<file path="src/rtl/keypad_pkg.sv">
// Shared definitions for the keypad entry block: scan FSM states, key codes
// ({row_idx, col_idx}) and the row/column to digit lookup helpers.
package keypad_pkg;

    typedef enum logic [1:0] {
        ST_SCAN     = 2'd0,
        ST_DEBOUNCE = 2'd1,
        ST_HELD     = 2'd2
    } kp_state_e;

    // Key codes by physical position {row, col}
    localparam logic [3:0] KEY_1    = 4'h0;
    localparam logic [3:0] KEY_2    = 4'h1;
    localparam logic [3:0] KEY_3    = 4'h2;
    localparam logic [3:0] KEY_A    = 4'h3;
    localparam logic [3:0] KEY_4    = 4'h4;
    localparam logic [3:0] KEY_5    = 4'h5;
    localparam logic [3:0] KEY_6    = 4'h6;
    localparam logic [3:0] KEY_B    = 4'h7;
    localparam logic [3:0] KEY_7    = 4'h8;
    localparam logic [3:0] KEY_8    = 4'h9;
    localparam logic [3:0] KEY_9    = 4'hA;
    localparam logic [3:0] KEY_C    = 4'hB;
    localparam logic [3:0] KEY_STAR = 4'hC;
    localparam logic [3:0] KEY_0    = 4'hD;
    localparam logic [3:0] KEY_HASH = 4'hE;
    localparam logic [3:0] KEY_D    = 4'hF;

    localparam int unsigned NUM_NIBBLES = 8;

    // True for the ten decimal keys
    function automatic logic key_is_digit(input logic [3:0] code);
        return ((code[3:2] != 2'd3) && (code[1:0] != 2'd3)) || (code == KEY_0);
    endfunction

    // Decimal value of a digit key; rows 0..2 hold 1..9 left to right
    function automatic logic [3:0] key_digit(input logic [3:0] code);
        if (code == KEY_0) begin
            return 4'd0;
        end
        return ({2'b00, code[3:2]} * 4'd3) + {2'b00, code[1:0]} + 4'd1;
    endfunction

    // Exactly one active-low row asserted
    function automatic logic row_single(input logic [3:0] rows);
        logic [3:0] low;
        low = ~rows;
        return (low != 4'h0) && ((low & (low - 4'd1)) == 4'h0);
    endfunction

    // Index of the single asserted active-low row
    function automatic logic [1:0] row_index(input logic [3:0] rows);
        logic [1:0] idx;
        idx = 2'd0;
        case (~rows)
            4'b0010: idx = 2'd1;
            4'b0100: idx = 2'd2;
            4'b1000: idx = 2'd3;
            default: idx = 2'd0;
        endcase
        return idx;
    endfunction

endpackage

</file>
<file path="src/rtl/bcd_to_binary.sv">
// Multi-cycle packed-BCD (8 digits) to 32-bit binary converter.
// One digit per clock, most significant nibble first: acc = acc*10 + nibble.
// busy is high for the 8 iteration cycles; done pulses with the result.
module bcd_to_binary
    import keypad_pkg::*;
(
    input  logic        clk,
    input  logic        rst_n,
    input  logic        start,
    input  logic [31:0] bcd,
    output logic        busy,
    output logic        done,
    output logic [31:0] bin
);

    logic [31:0] sr_q;
    logic [31:0] acc_q;
    logic [31:0] bin_q;
    logic [2:0]  iter_q;
    logic        busy_q;
    logic        done_q;
    logic [31:0] acc_next;

    assign acc_next = (acc_q * 32'd10) + {28'h0, sr_q[31:28]};

    // Iteration engine: load snapshot on start, then consume one nibble per clock
    always_ff @(posedge clk or negedge rst_n) begin
        if (!rst_n) begin
            sr_q   <= '0;
            acc_q  <= '0;
            bin_q  <= '0;
            iter_q <= '0;
            busy_q <= 1'b0;
            done_q <= 1'b0;
        end else begin
            done_q <= 1'b0;
            if (busy_q) begin
                acc_q  <= acc_next;
                sr_q   <= {sr_q[27:0], 4'h0};
                iter_q <= iter_q + 3'd1;
                if (iter_q == 3'(NUM_NIBBLES - 1)) begin
                    busy_q <= 1'b0;
                    done_q <= 1'b1;
                    bin_q  <= acc_next;
                end
            end else if (start) begin
                busy_q <= 1'b1;
                sr_q   <= bcd;
                acc_q  <= '0;
                iter_q <= '0;
            end
        end
    end

    assign busy = busy_q;
    assign done = done_q;
    assign bin  = bin_q;

endmodule

</file>
<file path="src/rtl/keypad_entry.sv">
// 4x4 matrix keypad scanner with debounce and 8-digit decimal entry buffer.
// '#' converts the entered digits to binary through bcd_to_binary.
// Optional build macro: KEYPAD_AUTOREPEAT_EN (digit keys auto-repeat while held).
module keypad_entry
    import keypad_pkg::*;
#(
    parameter int unsigned SCAN_DIV     = 1000,
    parameter int unsigned DEBOUNCE_CNT = 4,
    parameter int unsigned MAX_DIGITS   = 8
) (
    input  logic        clk,
    input  logic        rst_n,
    input  logic [3:0]  row_in,
    output logic [3:0]  col_out,
    output logic [31:0] bcd_digits,
    output logic [3:0]  digit_cnt,
    output logic [3:0]  key_code,
    output logic        key_valid,
    output logic [31:0] num_out,
    output logic        num_valid,
    output logic        busy
);

    localparam int unsigned DIV_W = $clog2(SCAN_DIV + 1);
    localparam int unsigned CNT_W = $clog2(DEBOUNCE_CNT + 1);

    kp_state_e          state_q, state_d;
    logic [DIV_W-1:0]   div_q;
    logic               tick;
    logic [1:0]         col_q, col_d;
    logic [1:0]         row_q, row_d;
    logic [3:0]         pat_q, pat_d;
    logic [CNT_W-1:0]   cnt_q, cnt_d;
    logic [CNT_W-1:0]   rcnt_q, rcnt_d;
    logic               accept;
    logic               kv_q;
    logic [3:0]         kc_q;
    logic [31:0]        bcd_q, bcd_d;
    logic [3:0]         dcnt_q, dcnt_d;
    logic               conv_start;
    logic               conv_busy;
    logic               conv_done;
    logic [31:0]        conv_bin;
`ifdef KEYPAD_AUTOREPEAT_EN
    logic [6:0]         rep_q, rep_d;
    logic               rep_first_q, rep_first_d;
`endif

    assign tick = (div_q == DIV_W'(SCAN_DIV - 1));

    // Scan tick divider: one tick per column period
    always_ff @(posedge clk or negedge rst_n) begin
        if (!rst_n) begin
            div_q <= '0;
        end else if (tick) begin
            div_q <= '0;
        end else begin
            div_q <= div_q + DIV_W'(1);
        end
    end

    // Scan/debounce FSM next state; rows only looked at on a tick
    always_comb begin
        state_d = state_q;
        col_d   = col_q;
        row_d   = row_q;
        pat_d   = pat_q;
        cnt_d   = cnt_q;
        rcnt_d  = rcnt_q;
        accept  = 1'b0;
`ifdef KEYPAD_AUTOREPEAT_EN
        rep_d       = rep_q;
        rep_first_d = rep_first_q;
`endif
        if (tick) begin
            case (state_q)
                ST_SCAN: begin
                    if (row_single(row_in)) begin
                        row_d = row_index(row_in);
                        pat_d = row_in;
                        cnt_d = CNT_W'(1);
                        if (DEBOUNCE_CNT <= 1) begin
                            accept  = 1'b1;
                            rcnt_d  = '0;
                            state_d = ST_HELD;
`ifdef KEYPAD_AUTOREPEAT_EN
                            rep_d       = '0;
                            rep_first_d = 1'b1;
`endif
                        end else begin
                            state_d = ST_DEBOUNCE;
                        end
                    end else begin
                        col_d = col_q + 2'd1;
                    end
                end
                ST_DEBOUNCE: begin
                    if (row_in == pat_q) begin
                        cnt_d = cnt_q + CNT_W'(1);
                        if (cnt_q >= CNT_W'(DEBOUNCE_CNT - 1)) begin
                            accept  = 1'b1;
                            rcnt_d  = '0;
                            state_d = ST_HELD;
`ifdef KEYPAD_AUTOREPEAT_EN
                            rep_d       = '0;
                            rep_first_d = 1'b1;
`endif
                        end
                    end else begin
                        state_d = ST_SCAN;
                    end
                end
                ST_HELD: begin
                    if (row_in == 4'hF) begin
                        if (rcnt_q >= CNT_W'(DEBOUNCE_CNT - 1)) begin
                            rcnt_d  = '0;
                            state_d = ST_SCAN;
                        end else begin
                            rcnt_d = rcnt_q + CNT_W'(1);
                        end
                    end else begin
                        rcnt_d = '0;
                    end
`ifdef KEYPAD_AUTOREPEAT_EN
                    if ((row_in == pat_q) && key_is_digit(kc_q)) begin
                        if (rep_q >= (rep_first_q ? 7'd63 : 7'd15)) begin
                            accept      = 1'b1;
                            rep_d       = '0;
                            rep_first_d = 1'b0;
                        end else begin
                            rep_d = rep_q + 7'd1;
                        end
                    end else begin
                        rep_d       = '0;
                        rep_first_d = 1'b1;
                    end
`endif
                end
                default: begin
                    state_d = ST_SCAN;
                end
            endcase
        end
    end

    // Scan/debounce FSM state and accepted-key registers
    always_ff @(posedge clk or negedge rst_n) begin
        if (!rst_n) begin
            state_q <= ST_SCAN;
            col_q   <= '0;
            row_q   <= '0;
            pat_q   <= '1;
            cnt_q   <= '0;
            rcnt_q  <= '0;
            kv_q    <= 1'b0;
            kc_q    <= '0;
`ifdef KEYPAD_AUTOREPEAT_EN
            rep_q       <= '0;
            rep_first_q <= 1'b1;
`endif
        end else begin
            state_q <= state_d;
            col_q   <= col_d;
            row_q   <= row_d;
            pat_q   <= pat_d;
            cnt_q   <= cnt_d;
            rcnt_q  <= rcnt_d;
            kv_q    <= accept;
            if (accept) begin
                kc_q <= {row_d, col_d};
            end
`ifdef KEYPAD_AUTOREPEAT_EN
            rep_q       <= rep_d;
            rep_first_q <= rep_first_d;
`endif
        end
    end

    // Key action applied the clock after key_valid, so '#' snapshots the settled buffer
    always_comb begin
        bcd_d      = bcd_q;
        dcnt_d     = dcnt_q;
        conv_start = 1'b0;
        if (kv_q) begin
            if (key_is_digit(kc_q)) begin
                if (dcnt_q < 4'(MAX_DIGITS)) begin
                    bcd_d  = {bcd_q[27:0], key_digit(kc_q)};
                    dcnt_d = dcnt_q + 4'd1;
                end
            end else begin
                case (kc_q)
                    KEY_STAR: begin
                        bcd_d  = '0;
                        dcnt_d = '0;
                    end
                    KEY_B: begin
                        if (dcnt_q != 4'd0) begin
                            bcd_d  = {4'h0, bcd_q[31:4]};
                            dcnt_d = dcnt_q - 4'd1;
                        end
                    end
                    KEY_HASH: begin
                        if (!conv_busy) begin
                            conv_start = 1'b1;
                            bcd_d      = '0;
                            dcnt_d     = '0;
                        end
                    end
                    default: begin
                    end
                endcase
            end
        end
    end

    // Digit entry buffer
    always_ff @(posedge clk or negedge rst_n) begin
        if (!rst_n) begin
            bcd_q  <= '0;
            dcnt_q <= '0;
        end else begin
            bcd_q  <= bcd_d;
            dcnt_q <= dcnt_d;
        end
    end

    bcd_to_binary u_conv (
        .clk   (clk),
        .rst_n (rst_n),
        .start (conv_start),
        .bcd   (bcd_q),
        .busy  (conv_busy),
        .done  (conv_done),
        .bin   (conv_bin)
    );

    assign col_out    = ~(4'b0001 << col_q);
    assign bcd_digits = bcd_q;
    assign digit_cnt  = dcnt_q;
    assign key_code   = kc_q;
    assign key_valid  = kv_q;
    assign num_out    = conv_bin;
    assign num_valid  = conv_done;
    assign busy       = conv_busy;

endmodule

</file>
<file path="config.mk">
export PLATFORM = asap7
export DESIGN_NAME = keypad_entry
export DESIGN_NICKNAME = d
export VERILOG_FILES = /design/src/rtl/keypad_pkg.sv /design/src/rtl/bcd_to_binary.sv /design/src/rtl/keypad_entry.sv
export SDC_FILE = /design/constraint.sdc
export NUM_CORES = 1
export LEC_CHECK = 0
export BUFFER_PORTS_ARGS = -buffer_cell BUFx2_ASAP7_75t_R
export CAP_MARGIN = 15
export CORE_UTILIZATION = 40
export CORNER = BC
export CTS_CLUSTER_SIZE = 30
export DETAILED_ROUTE_END_ITERATION = 8
export PLACE_DENSITY = 0.58
export SLEW_MARGIN = 25
export SYNTH_ARGS = -nofsm -noshare
export SYNTH_HDL_FRONTEND = slang
export SYNTH_SLANG_ARGS = --single-unit
</file>
<file path="constraint.sdc">
# times in ps, capacitances in fF
create_clock -name clk -period 460 [get_ports clk]
set_input_delay 46 -clock clk [delete_from_list [all_inputs] [get_ports clk]]
set_output_delay 46 -clock clk [all_outputs]
set_load 1 [all_outputs]
</file>
* Word level (Yosys, flattened, before mapping)
Cells that the tools add are included.
Cells by class: add/sub/neg operators 11, multipliers 2, $lt $le $gt $ge 3, eq/ne operators 24, shift operators 1, muxes and demuxes 57, bitwise gates (word level) 3, reduce and logical (&&, ||, !) cells 17
Operators with widths (count):
- $mux W32 | 8
- $pmux W32 S3 | 1
- $add A32 B4 Y32 | 1
- $mul A32 B3 Y31 const B | 1
- $mux W3 | 8
- $mux W4 | 6
- $mux W2 | 11
- $eq A4 B4 Y1 const B | 5
- $mux W1 | 17
- $ne A2 B2 Y1 const B | 7
- $pmux W2 S3 | 2
- $pmux W3 S2 | 2
- $pmux W4 S3 | 1
- $reduce_bool A4 Y1 | 3
- $add A10 B1 Y10 const B | 1
- $eq A10 B10 Y1 const B | 1
- $mux W10 | 1
- $reduce_and A5 Y1 | 2
- $add A3 B1 Y3 const B | 3
- $ne A3 B3 Y1 const B | 3
- $add A4 B1 Y4 const B | 2
- $eq A4 B3 Y1 const B | 2
- $not A4 Y4 | 2
- $reduce_and A4 Y1 | 2
- other kinds (21) | 26
Storage, ports and cells: bits in registers 168, word-level logic and storage cells 135

* Longest topological paths before layout
Gate-level depths: netlist (run 1).
depth in word-level cells 8, gate-level depth with buffers 16, depth with buffers taken out 14

* Hierarchy
Synthesis (run 1) repeated with hierarchy kept, for this count alone.
Unflattened totals: cells, all modules 1437, area total of the unflattened synthesis 190.342 um^2
Modules (own cells, without submodules):
- bcd_to_binary | instances 1, cells each 1045, area each 134.515 um^2, sequential area each 37.908 um^2
- keypad_entry | instances 1, cells each 392, area each 55.827 um^2, sequential area each 25.019 um^2

* Least setup slack after synthesis (run 1)
OpenSTA, ideal clock, no wires.
path type register to register, start point reg u_conv.acc_q[1], end point reg u_conv.bin_q[30], in the netlist u_conv.bin[30], library setup time 14.7 ps, data arrival time 377.8 ps, data required time 445.3 ps, setup slack 67.6 ps, stages on the path, launching flop included 16, path buffers 1, period minus slack after synthesis 392.4 ps, cells stage by stage DFFASRHQNx1 -> INVx1 -> FAx1 -> INVx1 -> OA211x2 -> AOI22x1 -> AO22x1 -> BUFx3 -> AOI211x1 -> OA211x2 -> OR3x1 -> XOR2x2 -> AND4x1 -> AND3x2 -> XOR2x1 -> OA21x2
Between the ends: word-level cells in the longest chain between the ends 2
Ends and longest elaborated chain:
- from (decl) | RTL line bcd_to_binary.sv:17 | logic [31:0] acc_q;
- from (signal assigned) | RTL line bcd_to_binary.sv:38 | acc_q <= acc_next;
- $mul A32 B3 Y31 | RTL line bcd_to_binary.sv:24 | assign acc_next = (acc_q * 32'd10) + {28'h0, sr_q[31:28]};
- $add A32 B4 Y32 | RTL line bcd_to_binary.sv:24
- to (signal assigned) | RTL line bcd_to_binary.sv:44 | bin_q <= acc_next;
- to (decl) | RTL line bcd_to_binary.sv:18 | logic [31:0] bin_q;
No other way between the ends. A chain may end at the register's enable or synchronous reset.

* Worst setup path after layout (run 1)
Same ends and word-level chain as after synthesis.

==> run metrics, run 1 <==
status completed; most frequent cells after synthesis DFFASRHQNx1 (166), INVx1 (165), NAND2x1 (140); worst setup path category reg -> reg; antenna diode count 0; fin nets 1634; Slew HR 42.9%; Worst-path clk slew 12 ps; P_leak 129 nW; final setup fails 0; io pins 85; post-route clock skew 9.55 ps; Cells after Synth 1418; Inserted Clock Buffers 17; area grow syn2layout 11.9%; Via density 7.31; Yosys top cell area share 34.0%; f_max 2.33 GHz; Tot Pwr 1.01 mW; clock root cell BUFx8; top post-synthesis cells by area DFFASRHQNx1 (34%), NAND2x1 (6.6%), AO21x1 (5.5%); post-cts gate resize count 0; FP Rows 79; latest clock arrival within the worst-skew pair 66 ps; clk sink count 166; H-tree Lvls 4; crit-path max FO 6; DIE HEIGHT 23.5 um; worst path required time 505 ps; CP top delay family compound AO/OA/AOI/OAI gates; vias in the first global route 11900; most numerous cell in the Yosys netlist DFFASRHQNx1; dpl ws 40.1 ps; Wirelength per Cell 2.20 um; wire length on M2 1610 um; setup tns final 0 ps; VDD IR-drop max 3.01 mV; Min-Delay Path Class in -> async; crit path DAT 474 ps; Worst-Margin Slew 183 ps; Max Cap Viol 0; Mapped Area 185 um^2; drt initial violations 325; HPWL after detailed placement 2890 um; Main synth FF type DFFASRHQNx1; CP Capture Type flip-flop; Stages on worst setup path 14; placed cell areas 198 um^2; Fillers 2428; sequential share of the synthesized area 34.0%; DR pass1 iterations 3; Distinct cells, synth 51; first-pass GRT wire length 6200 um; GPL Wtd Cong 0.566; Synth async-reset ratio 100%; routed wl M4 218 um; critical path cell sequence INVx1 > FAx1 > INVx1 > OA211x2 > AOI22x1 > AO22x1 > AOI211x1 > OA211x2 > OR3x1 > XOR2x2 > AND4x1 > AND3x2 > XOR2x1 > OA21x2; Residual DRC 0; final worst setup slack 30.4 ps; Yosys reg bits 166; die area 553 um^2; leading area contributor after synthesis DFFASRHQNx1; WL M3 2070 um; mean post-synth cell area 0.130 um^2; Core Box Area 457 um^2; Yosys warning count 1; final count of hold timing violations 0; share of layout cells above drive strength 1 34.6%; DR vias 13100; reg2reg path depth 14; RSZ-0062 raised after global routing false; part of the cycle the worst path needs 93.4%; DRT antenna net count 0; CTS tree built; initial cell density of the core 40.5%; Worst Path Buf+Inv 2; Top Layer Used M5; slowest CP cell DFFASRHQNx1; Tot GR Track Use 8.66%; Detailed Route WL 3960 um; Die Width 23.5 um; CP Launch Type flip-flop; Port Buffers 84; Fin Hold WS 6.75 ps; crit-path max cell delay 54 ps; CTS max path bufs 2; min cycle time layout 430 ps; Design Area, Final 207 um^2; largest net degree at the start of global routing 60; power density over the cells 4900 nW/um^2; Final Max Slew Viols 0; Congestion Overflow GR 0
## cells in the final DEF (no fill, tap or decap), drive strengths merged, types with 2 or more instances in the layout
master | netlist | routed
AND2 | 54 | 54
AO221 | 7 | 7
NAND2 | 141 | 141
FA | 2 | 2
AOI221 | 2 | 2
MAJ | 20 | 20
OR3 | 74 | 74
OA31 | 5 | 5
AND3 | 89 | 89
CKINVDC | 0 | 8
OAI22 | 5 | 5
OA21 | 94 | 94
NAND3 | 4 | 4
AO22 | 7 | 7
XNOR2 | 58 | 58
OA211 | 51 | 51
AOI21 | 17 | 17
NOR2 | 31 | 31
DFFASRHQN | 166 | 166
OR2 | 46 | 46
AO211 | 3 | 3
OA22 | 25 | 25
AND4 | 18 | 18
NOR3 | 2 | 2
AO31 | 4 | 4
XOR2 | 50 | 50
AOI22 | 4 | 4
AO21 | 120 | 120
BUF | 93 | 135
OAI21 | 31 | 31
INV | 167 | 173
AND5 | 2 | 2
AOI211 | 7 | 7
TIEHI | 1 | 166
AO32 | 4 | 4
OR4 | 10 | 10
## path summary, 6_finish.rpt
kind,start,to,slack (ps)
setup / recovery,u_conv.acc_q[1],u_conv.bin[30],30
hold / removal,rst_n,state_q[0],7
setup reg to reg,u_conv.acc_q[1],u_conv.bin[30],30
hold reg to reg,u_conv.sr_q[28],u_conv.acc_q[0],41
max in group asynchronous,rst_n,u_conv.bin[26],331
min in group clk,row_in[3],pat_q[3],7
## sequential cells by signal, indices dropped and copies added, names as in the netlist, 2 cells and up
signal	cells
rcnt_q	2
div_q	10
digit_cnt	4
col_q	2
u_conv.iter_q	3
state_q	2
row_q	2
pat_q	4
bcd_digits	32
key_code	4
cnt_q	3
u_conv.bin	32
u_conv.sr_q	32
u_conv.acc_q	31
## cell families after synthesis
| group | after synthesis | synth area share, % |
|---|---|---|
| AND/OR/NAND/NOR | 472 | 22.9 |
| other | 1 | 0.0236 |
| AO/OA/AOI/OAI | 389 | 23.8 |
| XOR/XNOR | 108 | 9.42 |
| flip-flops | 166 | 34.0 |
| adder cells (fa/ha/maj) | 22 | 1.64 |
| buffers and inverters | 260 | 8.20 |
## per-stage QoR
stage	utilization (%)	cells
6_report	45.3	1797
3_3_place_gp	43.3	1761
5_1_grt	45.3	1797
4_1_cts	45.3	1796
2_1_floorplan	-	1583
3_5_place_dp	43.3	1761
## cell type report
| class | count | area [um^2] | area share [%] |
|---|---|---|---|
| multi-input cells | 991 | 107 | 51.6 |
| flip-flops and latches | 166 | 62.9 | 30.4 |
| repair buffers | 117 | 9.20 | 4.44 |
| inverters | 167 | 7.35 | 3.55 |
| tie cells | 166 | 7.26 | 3.51 |
| clock buffers | 18 | 5.54 | 2.68 |
| well taps | 158 | 4.61 | 2.23 |
| clock inverters | 14 | 3.25 | 1.57 |
## per-layer routing
metal | track usage (%) | vias to the layer above
M1 | - | 5026
M2 | 19.9 | 7600
M3 | 18.1 | 448
M4 | 2.50 | 67
M5 | 1.68 | 0
M6 | 0 | 0
M7 | 0 | -
## power by group
| part | leakage, nW | total (mW) | switching, mW | internal, mW |
|---|---|---|---|---|
| Clock | 6.87 | 0.655 | 0.280 | 0.375 |
| Sequential | 17.0 | 0.316 | 0.00267 | 0.314 |
| Combinational | 105 | 0.0429 | 0.0322 | 0.0105 |
| Total | 129 | 1.01 | 0.315 | 0.699 |
## timing repair
item / in CTS / in global routing
setup endpoints to repair: 0 / 0
setup buffers: 0 / 0
hold buffers: 3 / 1
hold endpoints to repair: 3 / 1
Note: power is estimated with default switching activity, not from simulation.
==> run 2: changes to the inputs <==
==> constraint.sdc (replaced) <==
# times in ps, capacitances in fF
create_clock -name clk -period 460 [get_ports clk]
set_input_delay 115 -clock clk [delete_from_list [all_inputs] [get_ports clk]]
set_output_delay 115 -clock clk [all_outputs]
set_load 1 [all_outputs]
==> run 2 against run 1 <==
Compared with the run above:
- clock skew grew 3.7 ps
- critical path type unchanged
- largest power group unchanged
- register-to-register slack gained 3 ps
- sequential power is essentially flat
- utilization shrank 0.16 points
- via count grew 0.30%
- combinational power is essentially flat
- non-clock buffer count shrank 1
==> run metrics, run 2 (same netlist as run 1, synthesis figures left out) <==
Die Width 23.5 um (unchanged); initial cell density of the core 40.5% (unchanged); Final Max Slew Viols 0 (unchanged); Fin Hold WS 40.0 ps (was 6.75 ps); # placed instances 1764 (was 1761); GPL Wtd Cong 0.558 (was 0.566); Min-Delay Path Class reg -> reg (was in -> async); crit-path max cell delay 53 ps (was 54 ps); Worst Path Buf+Inv 2 (unchanged); crit-path max FO 6 (unchanged); switching share of power 30.1% (was 31.1%); wire length on M2 1580 um (was 1610 um); Tot Pwr 1.01 mW (about the same); CTS tree built (unchanged); share of layout cells above drive strength 1 34.6% (about the same); power share of the combinational group 4.2% (about the same); worst hold path startpoint div_q[0]; Pint 0.707 mW (was 0.699 mW); routed wl M4 239 um (was 218 um); sequential cell fraction of total power 31.3% (was 31.2%); vias in the first global route 12000 (was 11900); Finished Layout Cells 1796 (was 1797); DIE HEIGHT 23.5 um (unchanged); die area 553 um^2 (unchanged); Detailed Route WL 3940 um (was 3960 um); Wirelength per Cell 2.19 um (was 2.20 um); critical path cell sequence INVx1 > FAx1 > INVx1 > OA211x2 > AOI22x1 > AO22x1 > OA31x2 > AND4x1 > AND4x2 > AND4x2 > AND2x4 > AND3x2 > XOR2x1 > AO21x2 (was INVx1 > FAx1 > INVx1 > OA211x2 > AOI22x1 > AO22x1 > AOI211x1 > OA211x2 > OR3x1 > XOR2x2 > AND4x1 > AND3x2 > XOR2x1 > OA21x2); Slew HR 33.2% (was 42.9%); dpl ws 42.1 ps (was 40.1 ps); power density over the cells 4900 nW/um^2 (about the same); Critical path origin u_conv.acc_q[1] (unchanged); WL M3 2030 um (was 2070 um); CP top delay family simple AND/OR/NAND/NOR gates (was compound AO/OA/AOI/OAI gates); worst setup path category reg -> reg (unchanged); DR pass1 iterations 4 (was 3); most frequent cells in the layout DFFASRHQNx1 (166), TIEHIx1 (166), INVx1 (164) (unchanged); fin nets 1633 (was 1634); post-cts gate resize count 0 (unchanged); antenna diode count 0 (unchanged); DR vias 13200 (was 13100); Port Buffers 84 (unchanged); post-CTS setup buffers 0 (unchanged); Final Util 45.1% (was 45.3%); Via density 7.34 (was 7.31); CP Capture Type flip-flop (unchanged); Critical R2R Launch u_conv.acc_q[1] (unchanged); VDD IR-drop max 2.97 mV (was 3.01 mV); post-route clock skew 13.2 ps (was 9.55 ps); CTS max path bufs 2 (unchanged); drt initial violations 234 (was 325); crit path DAT 469 ps (was 474 ps); CP Launch Type flip-flop (unchanged); RSZ-0062 raised after global routing false (unchanged); multi-input logic area 107 um^2 (unchanged); FP Rows 79 (unchanged); Hold-fix buffers, CTS 0 (was 3); H-tree Lvls 4 (unchanged); Worst-Margin Slew 214 ps (was 183 ps); io pins 85 (unchanged); P_leak 129 nW (about the same); clk sink count 166 (unchanged); clock root cell BUFx8 (unchanged); HPWL after detailed placement 2830 um (was 2890 um); final setup fails 0 (unchanged); Sw Pwr 0.304 mW (was 0.315 mW); status completed (unchanged); min cycle time layout 426 ps (was 430 ps); Tot GR Track Use 8.60% (was 8.66%); Design Area, Final 206 um^2 (was 207 um^2); DRT antenna net count 0 (unchanged); final count of hold timing violations 0 (unchanged); Inserted Clock Buffers 17 (unchanged); slowest CP cell DFFASRHQNx1 (unchanged); setup tns final 0 ps (unchanged); Residual DRC 0 (unchanged); placed cell areas 198 um^2 (about the same); Max Cap Viol 0 (unchanged); largest net degree at the start of global routing 67 (was 60); Congestion Overflow GR 0 (unchanged); first-pass GRT wire length 6170 um (was 6200 um); final worst setup slack 33.5 ps (was 30.4 ps); part of the cycle the worst path needs 92.7% (was 93.4%); latest clock arrival within the worst-skew pair 68 ps (was 66 ps); Fillers 2424 (was 2428); f_max 2.34 GHz (was 2.33 GHz); worst path required time 503 ps (was 505 ps); Worst-path clk slew 11 ps (was 12 ps); Storage cell area 62.9 um^2 (unchanged); area grow syn2layout 11.5% (was 11.9%); Core Box Area 457 um^2 (unchanged); clock share of power 64.5% (was 64.6%)
-- run 2: cell types whose count changed in the layout (fill, tap and decap cells not counted), sizes merged --
cell	delta
CKINVDC	-3
INV	+1
BUF	+1
-- run 2: power groups by stage --
stage	Sequential [mW]	Clock [mW]	Combinational, mW
finish	0.316	0.651	0.0426
global route	0.316	0.682	0.0459
CTS	0.316	0.664	0.0425
detailed placement	0.324	0	0.0425
global placement	0.324	0	0.0425
floorplan	0.323	0	0.0267
-- run 2: worst register-to-register path, stage delays in order (launching register included) --
cell and delay, ps:
DFFASRHQNx1 53, INVx1 25, FAx1 39, INVx1 9, OA211x2 29, AOI22x1 12
AO22x1 35, OA31x2 31, AND4x1 22, AND4x2 32, AND4x2 36, AND2x4 21
AND3x2 27, XOR2x1 19, AO21x2 17
-- run 2: final timing paths --
kind | depth (start not counted) | slack, ps | endpoint
setup / recovery | 14 | 34 | u_conv.acc_q[30]
max in group asynchronous | 2 | 261 | u_conv.sr_q[24]
hold reg to reg | 0 | 40 | div_q[0]
hold / removal | 0 | 40 | div_q[0]
min in group asynchronous | 1 | 66 | div_q[1]
setup reg to reg | 14 | 34 | u_conv.acc_q[30]
-- run 2: area by class of cell --
| cell class | instances | share of cell area (%) |
|---|---|---|
| tap | 158 | 2.23 |
| multi-input combinational | 991 | 51.8 |
| sequential | 166 | 30.5 |
| inverter | 167 | 3.56 |
| tie | 166 | 3.52 |
| timing repair buffer | 116 | 4.42 |
| clock buffer | 20 | 2.81 |
| clock inverter | 12 | 1.14 |
-- run 2: layer usage --
| metal | track usage [%] | share of wire, % | vias to the layer above |
|---|---|---|---|
| M7 | 0 | 0 | - |
| M6 | 0 | 0 | 0 |
| M5 | 2.08 | 2.1 | 0 |
| M4 | 2.16 | 6.1 | 75 |
| M3 | 17.9 | 52 | 530 |
| M2 | 19.8 | 40 | 7550 |
| M1 | - | - | 5026 |
==> run 3: changes to the inputs <==
Settings changed: CORE_UTILIZATION 40 to 45, PLACE_DENSITY 0.58 to 0.64.
==> run 3 against run 2 <==
Compared with the run above:
- sequential share of layout area grew 0.48 points
- critical path depth is the same
- clock skew shrank 0.63 ps
- count of clock-buffer cells in the layout grew 1
- critical endpoint is now u_conv.bin[30]
==> run metrics, run 3 (same netlist as run 1, synthesis figures left out) <==
setup tns final 0 ps (unchanged); Inserted Clock Buffers 17 (unchanged); clock share of power 58.2% (was 64.5%); CP Capture Type flip-flop (unchanged); Tot GR Track Use 9.14% (was 8.60%); power share of the combinational group 4.9% (was 4.2%); RSZ-0062 raised after global routing false (unchanged); share of layout cells above drive strength 1 34.4% (was 34.6%); clk sink count 166 (unchanged); DIE HEIGHT 22.3 um (was 23.5 um); worst hold path startpoint u_conv.sr_q[28] (was div_q[0]); final worst setup slack 26.4 ps (was 33.5 ps); WL M3 1970 um (was 2030 um); Via density 7.39 (was 7.34); CTS tree built (unchanged); Sw Pwr 0.263 mW (was 0.304 mW); Pint 0.593 mW (was 0.707 mW); r2r setup slk 26 ps (was 34 ps); Final Max Slew Viols 0 (unchanged); final setup fails 0 (unchanged); VDD IR-drop max 2.35 mV (was 2.97 mV); GPL Wtd Cong 0.579 (was 0.558); post-CTS setup buffers 0 (unchanged); Worst-Margin Slew 154 ps (was 214 ps); DRT antenna net count 0 (unchanged); Slew HR 51.9% (was 33.2%); Wirelength per Cell 2.11 um (was 2.19 um); routed wl M4 283 um (was 239 um); Congestion Overflow GR 0 (unchanged); P_leak 127 nW (was 129 nW); Hold Crit Depth 1 (was 0); most frequent cells in the layout DFFASRHQNx1 (166), TIEHIx1 (166), INVx1 (164) (unchanged); initial cell density of the core 45.7% (was 40.5%); part of the cycle the worst path needs 94.3% (was 92.7%); switching share of power 30.7% (was 30.1%); post-route clock skew 12.6 ps (was 13.2 ps); status completed (unchanged); first-pass GRT wire length 6000 um (was 6170 um); Critical R2R Launch u_conv.acc_q[1] (unchanged); Min-Delay Path Class reg -> reg (unchanged); Design Area, Final 203 um^2 (was 206 um^2); HPWL after detailed placement 2750 um (was 2830 um); DR pass1 iterations 4 (unchanged); crit path DAT 481 ps (was 469 ps); Core Box Area 405 um^2 (was 457 um^2); antenna diode count 0 (unchanged); Port Buffers 84 (unchanged); slowest CP cell DFFASRHQNx1 (unchanged); H-tree Lvls 4 (unchanged); Max Cap Viol 0 (unchanged); worst setup path category reg -> reg (unchanged); latest clock arrival within the worst-skew pair 71 ps (was 68 ps); dpl ws 41.6 ps (was 42.1 ps); drt initial violations 329 (was 234); largest net degree at the start of global routing 62 (was 67); Hold-fix buffers, CTS 0 (unchanged); multi-input logic area 107 um^2 (unchanged); sequential cell fraction of total power 36.9% (was 31.3%); io pins 85 (unchanged); worst path required time 508 ps (was 503 ps); crit-path max cell delay 55 ps (was 53 ps); f_max 2.31 GHz (was 2.34 GHz); FP Rows 74 (was 79); wire length on M2 1440 um (was 1580 um); DR vias 13200 (about the same); fin nets 1630 (was 1633); area grow syn2layout 9.77% (was 11.5%); crit-path max FO 6 (unchanged); min cycle time layout 434 ps (was 426 ps); vias in the first global route 11900 (was 12000); CP Launch Type flip-flop (unchanged); Storage cell area 62.9 um^2 (unchanged); power density over the cells 4210 nW/um^2 (was 4900 nW/um^2); critical path cell sequence INVx1 > FAx1 > INVx1 > OA211x2 > AOI22x1 > AO22x1 > AOI211x1 > OA211x2 > OR3x1 > XOR2x2 > AND4x1 > AND3x2 > XOR2x1 > OA21x2 (was INVx1 > FAx1 > INVx1 > OA211x2 > AOI22x1 > AO22x1 > OA31x2 > AND4x1 > AND4x2 > AND4x2 > AND2x4 > AND3x2 > XOR2x1 > AO21x2); RR Endpoint u_conv.bin[30] (was u_conv.acc_q[30]); Detailed Route WL 3760 um (was 3940 um); worst-case hold path end point u_conv.acc_q[0] (was div_q[0]); Residual DRC 0 (unchanged); placed cell areas 198 um^2 (about the same); Worst-path clk slew 13 ps (was 11 ps); final count of hold timing violations 0 (unchanged); reg2reg path depth 14 (unchanged); Fillers 2183 (was 2424); CTS max path bufs 2 (unchanged); clock root cell BUFx4 (was BUFx8); die area 496 um^2 (was 553 um^2); post-cts gate resize count 0 (unchanged); Die Width 22.3 um (was 23.5 um)
## run 3: cell count changes in the layout (fill, tap and decap cells not counted), sizes merged
cell	before	now
CKINVDC	5	1
INV	174	176
BUF	136	134
## run 3: routing by layer
layer  track usage (%)  part of all wire [%]
M2                21.2                    38
M3                19.2                    52
M4                2.07                   7.5
M5                1.95                   1.7
M6                   0                     0
M7                   0                     0
## run 3: critical path: cells and delay by family, from the launching register on
| kind | cells | cell delay (ps) |
|---|---|---|
| adders and majority gates | 1 | 39 |
| buffers and inverters | 2 | 34 |
| DFF | 1 | 55 |
| xor gates and xnor gates | 2 | 48 |
| AOI/OAI and AO/OA | 6 | 162 |
| and+or+nand+nor | 3 | 70 |
## run 3: layout make-up
| type | instances | area share, % |
|---|---|---|
| multi-input cells | 991 | 52.6 |
| flip-flops and latches | 166 | 31.0 |
| repair buffers | 113 | 4.44 |
| inverters | 167 | 3.62 |
| tie cells | 166 | 3.57 |
| well taps | 148 | 2.12 |
| clock buffers | 21 | 2.04 |
| clock inverters | 10 | 0.596 |
## run 3: power groups by stage
stage	sequential (mW)	combinational, mW	clock [mW]
finish	0.316	0.0423	0.498
global placement	0.324	0.0419	0
floorplan	0.323	0.0267	0
detailed placement	0.324	0.0421	0
global route	0.315	0.0455	0.520
CTS	0.316	0.0421	0.504
## run 3: stage by stage
| stage | power [mW] | std cells | hold WS, ps | util, % |
|---|---|---|---|---|
| final | 0.856 | 1782 | 36.1 | 50.2 |
| after global routing | 0.881 | 1782 | 37.9 | 50.2 |
| after CTS | 0.862 | 1782 | 39.1 | 50.2 |
| after detailed placement | 0.366 | 1751 | 41.4 | 48.9 |
| after global placement | 0.365 | 1750 | 40.8 | 48.8 |
| after floorplan | 0.349 | 1583 | 39.2 | - |
## run 3: worst max path at each step
stage	startpoint	end	cells past startpoint
global placement	u_conv.acc_q[1]	u_conv.bin[30]	14
floorplan	u_conv.acc_q[1]	u_conv.bin[30]	15
finish	u_conv.acc_q[1]	u_conv.bin[30]	14
detailed placement	u_conv.acc_q[1]	u_conv.bin[30]	14
global route	u_conv.acc_q[1]	u_conv.bin[30]	14
CTS	u_conv.acc_q[1]	u_conv.bin[30]	14
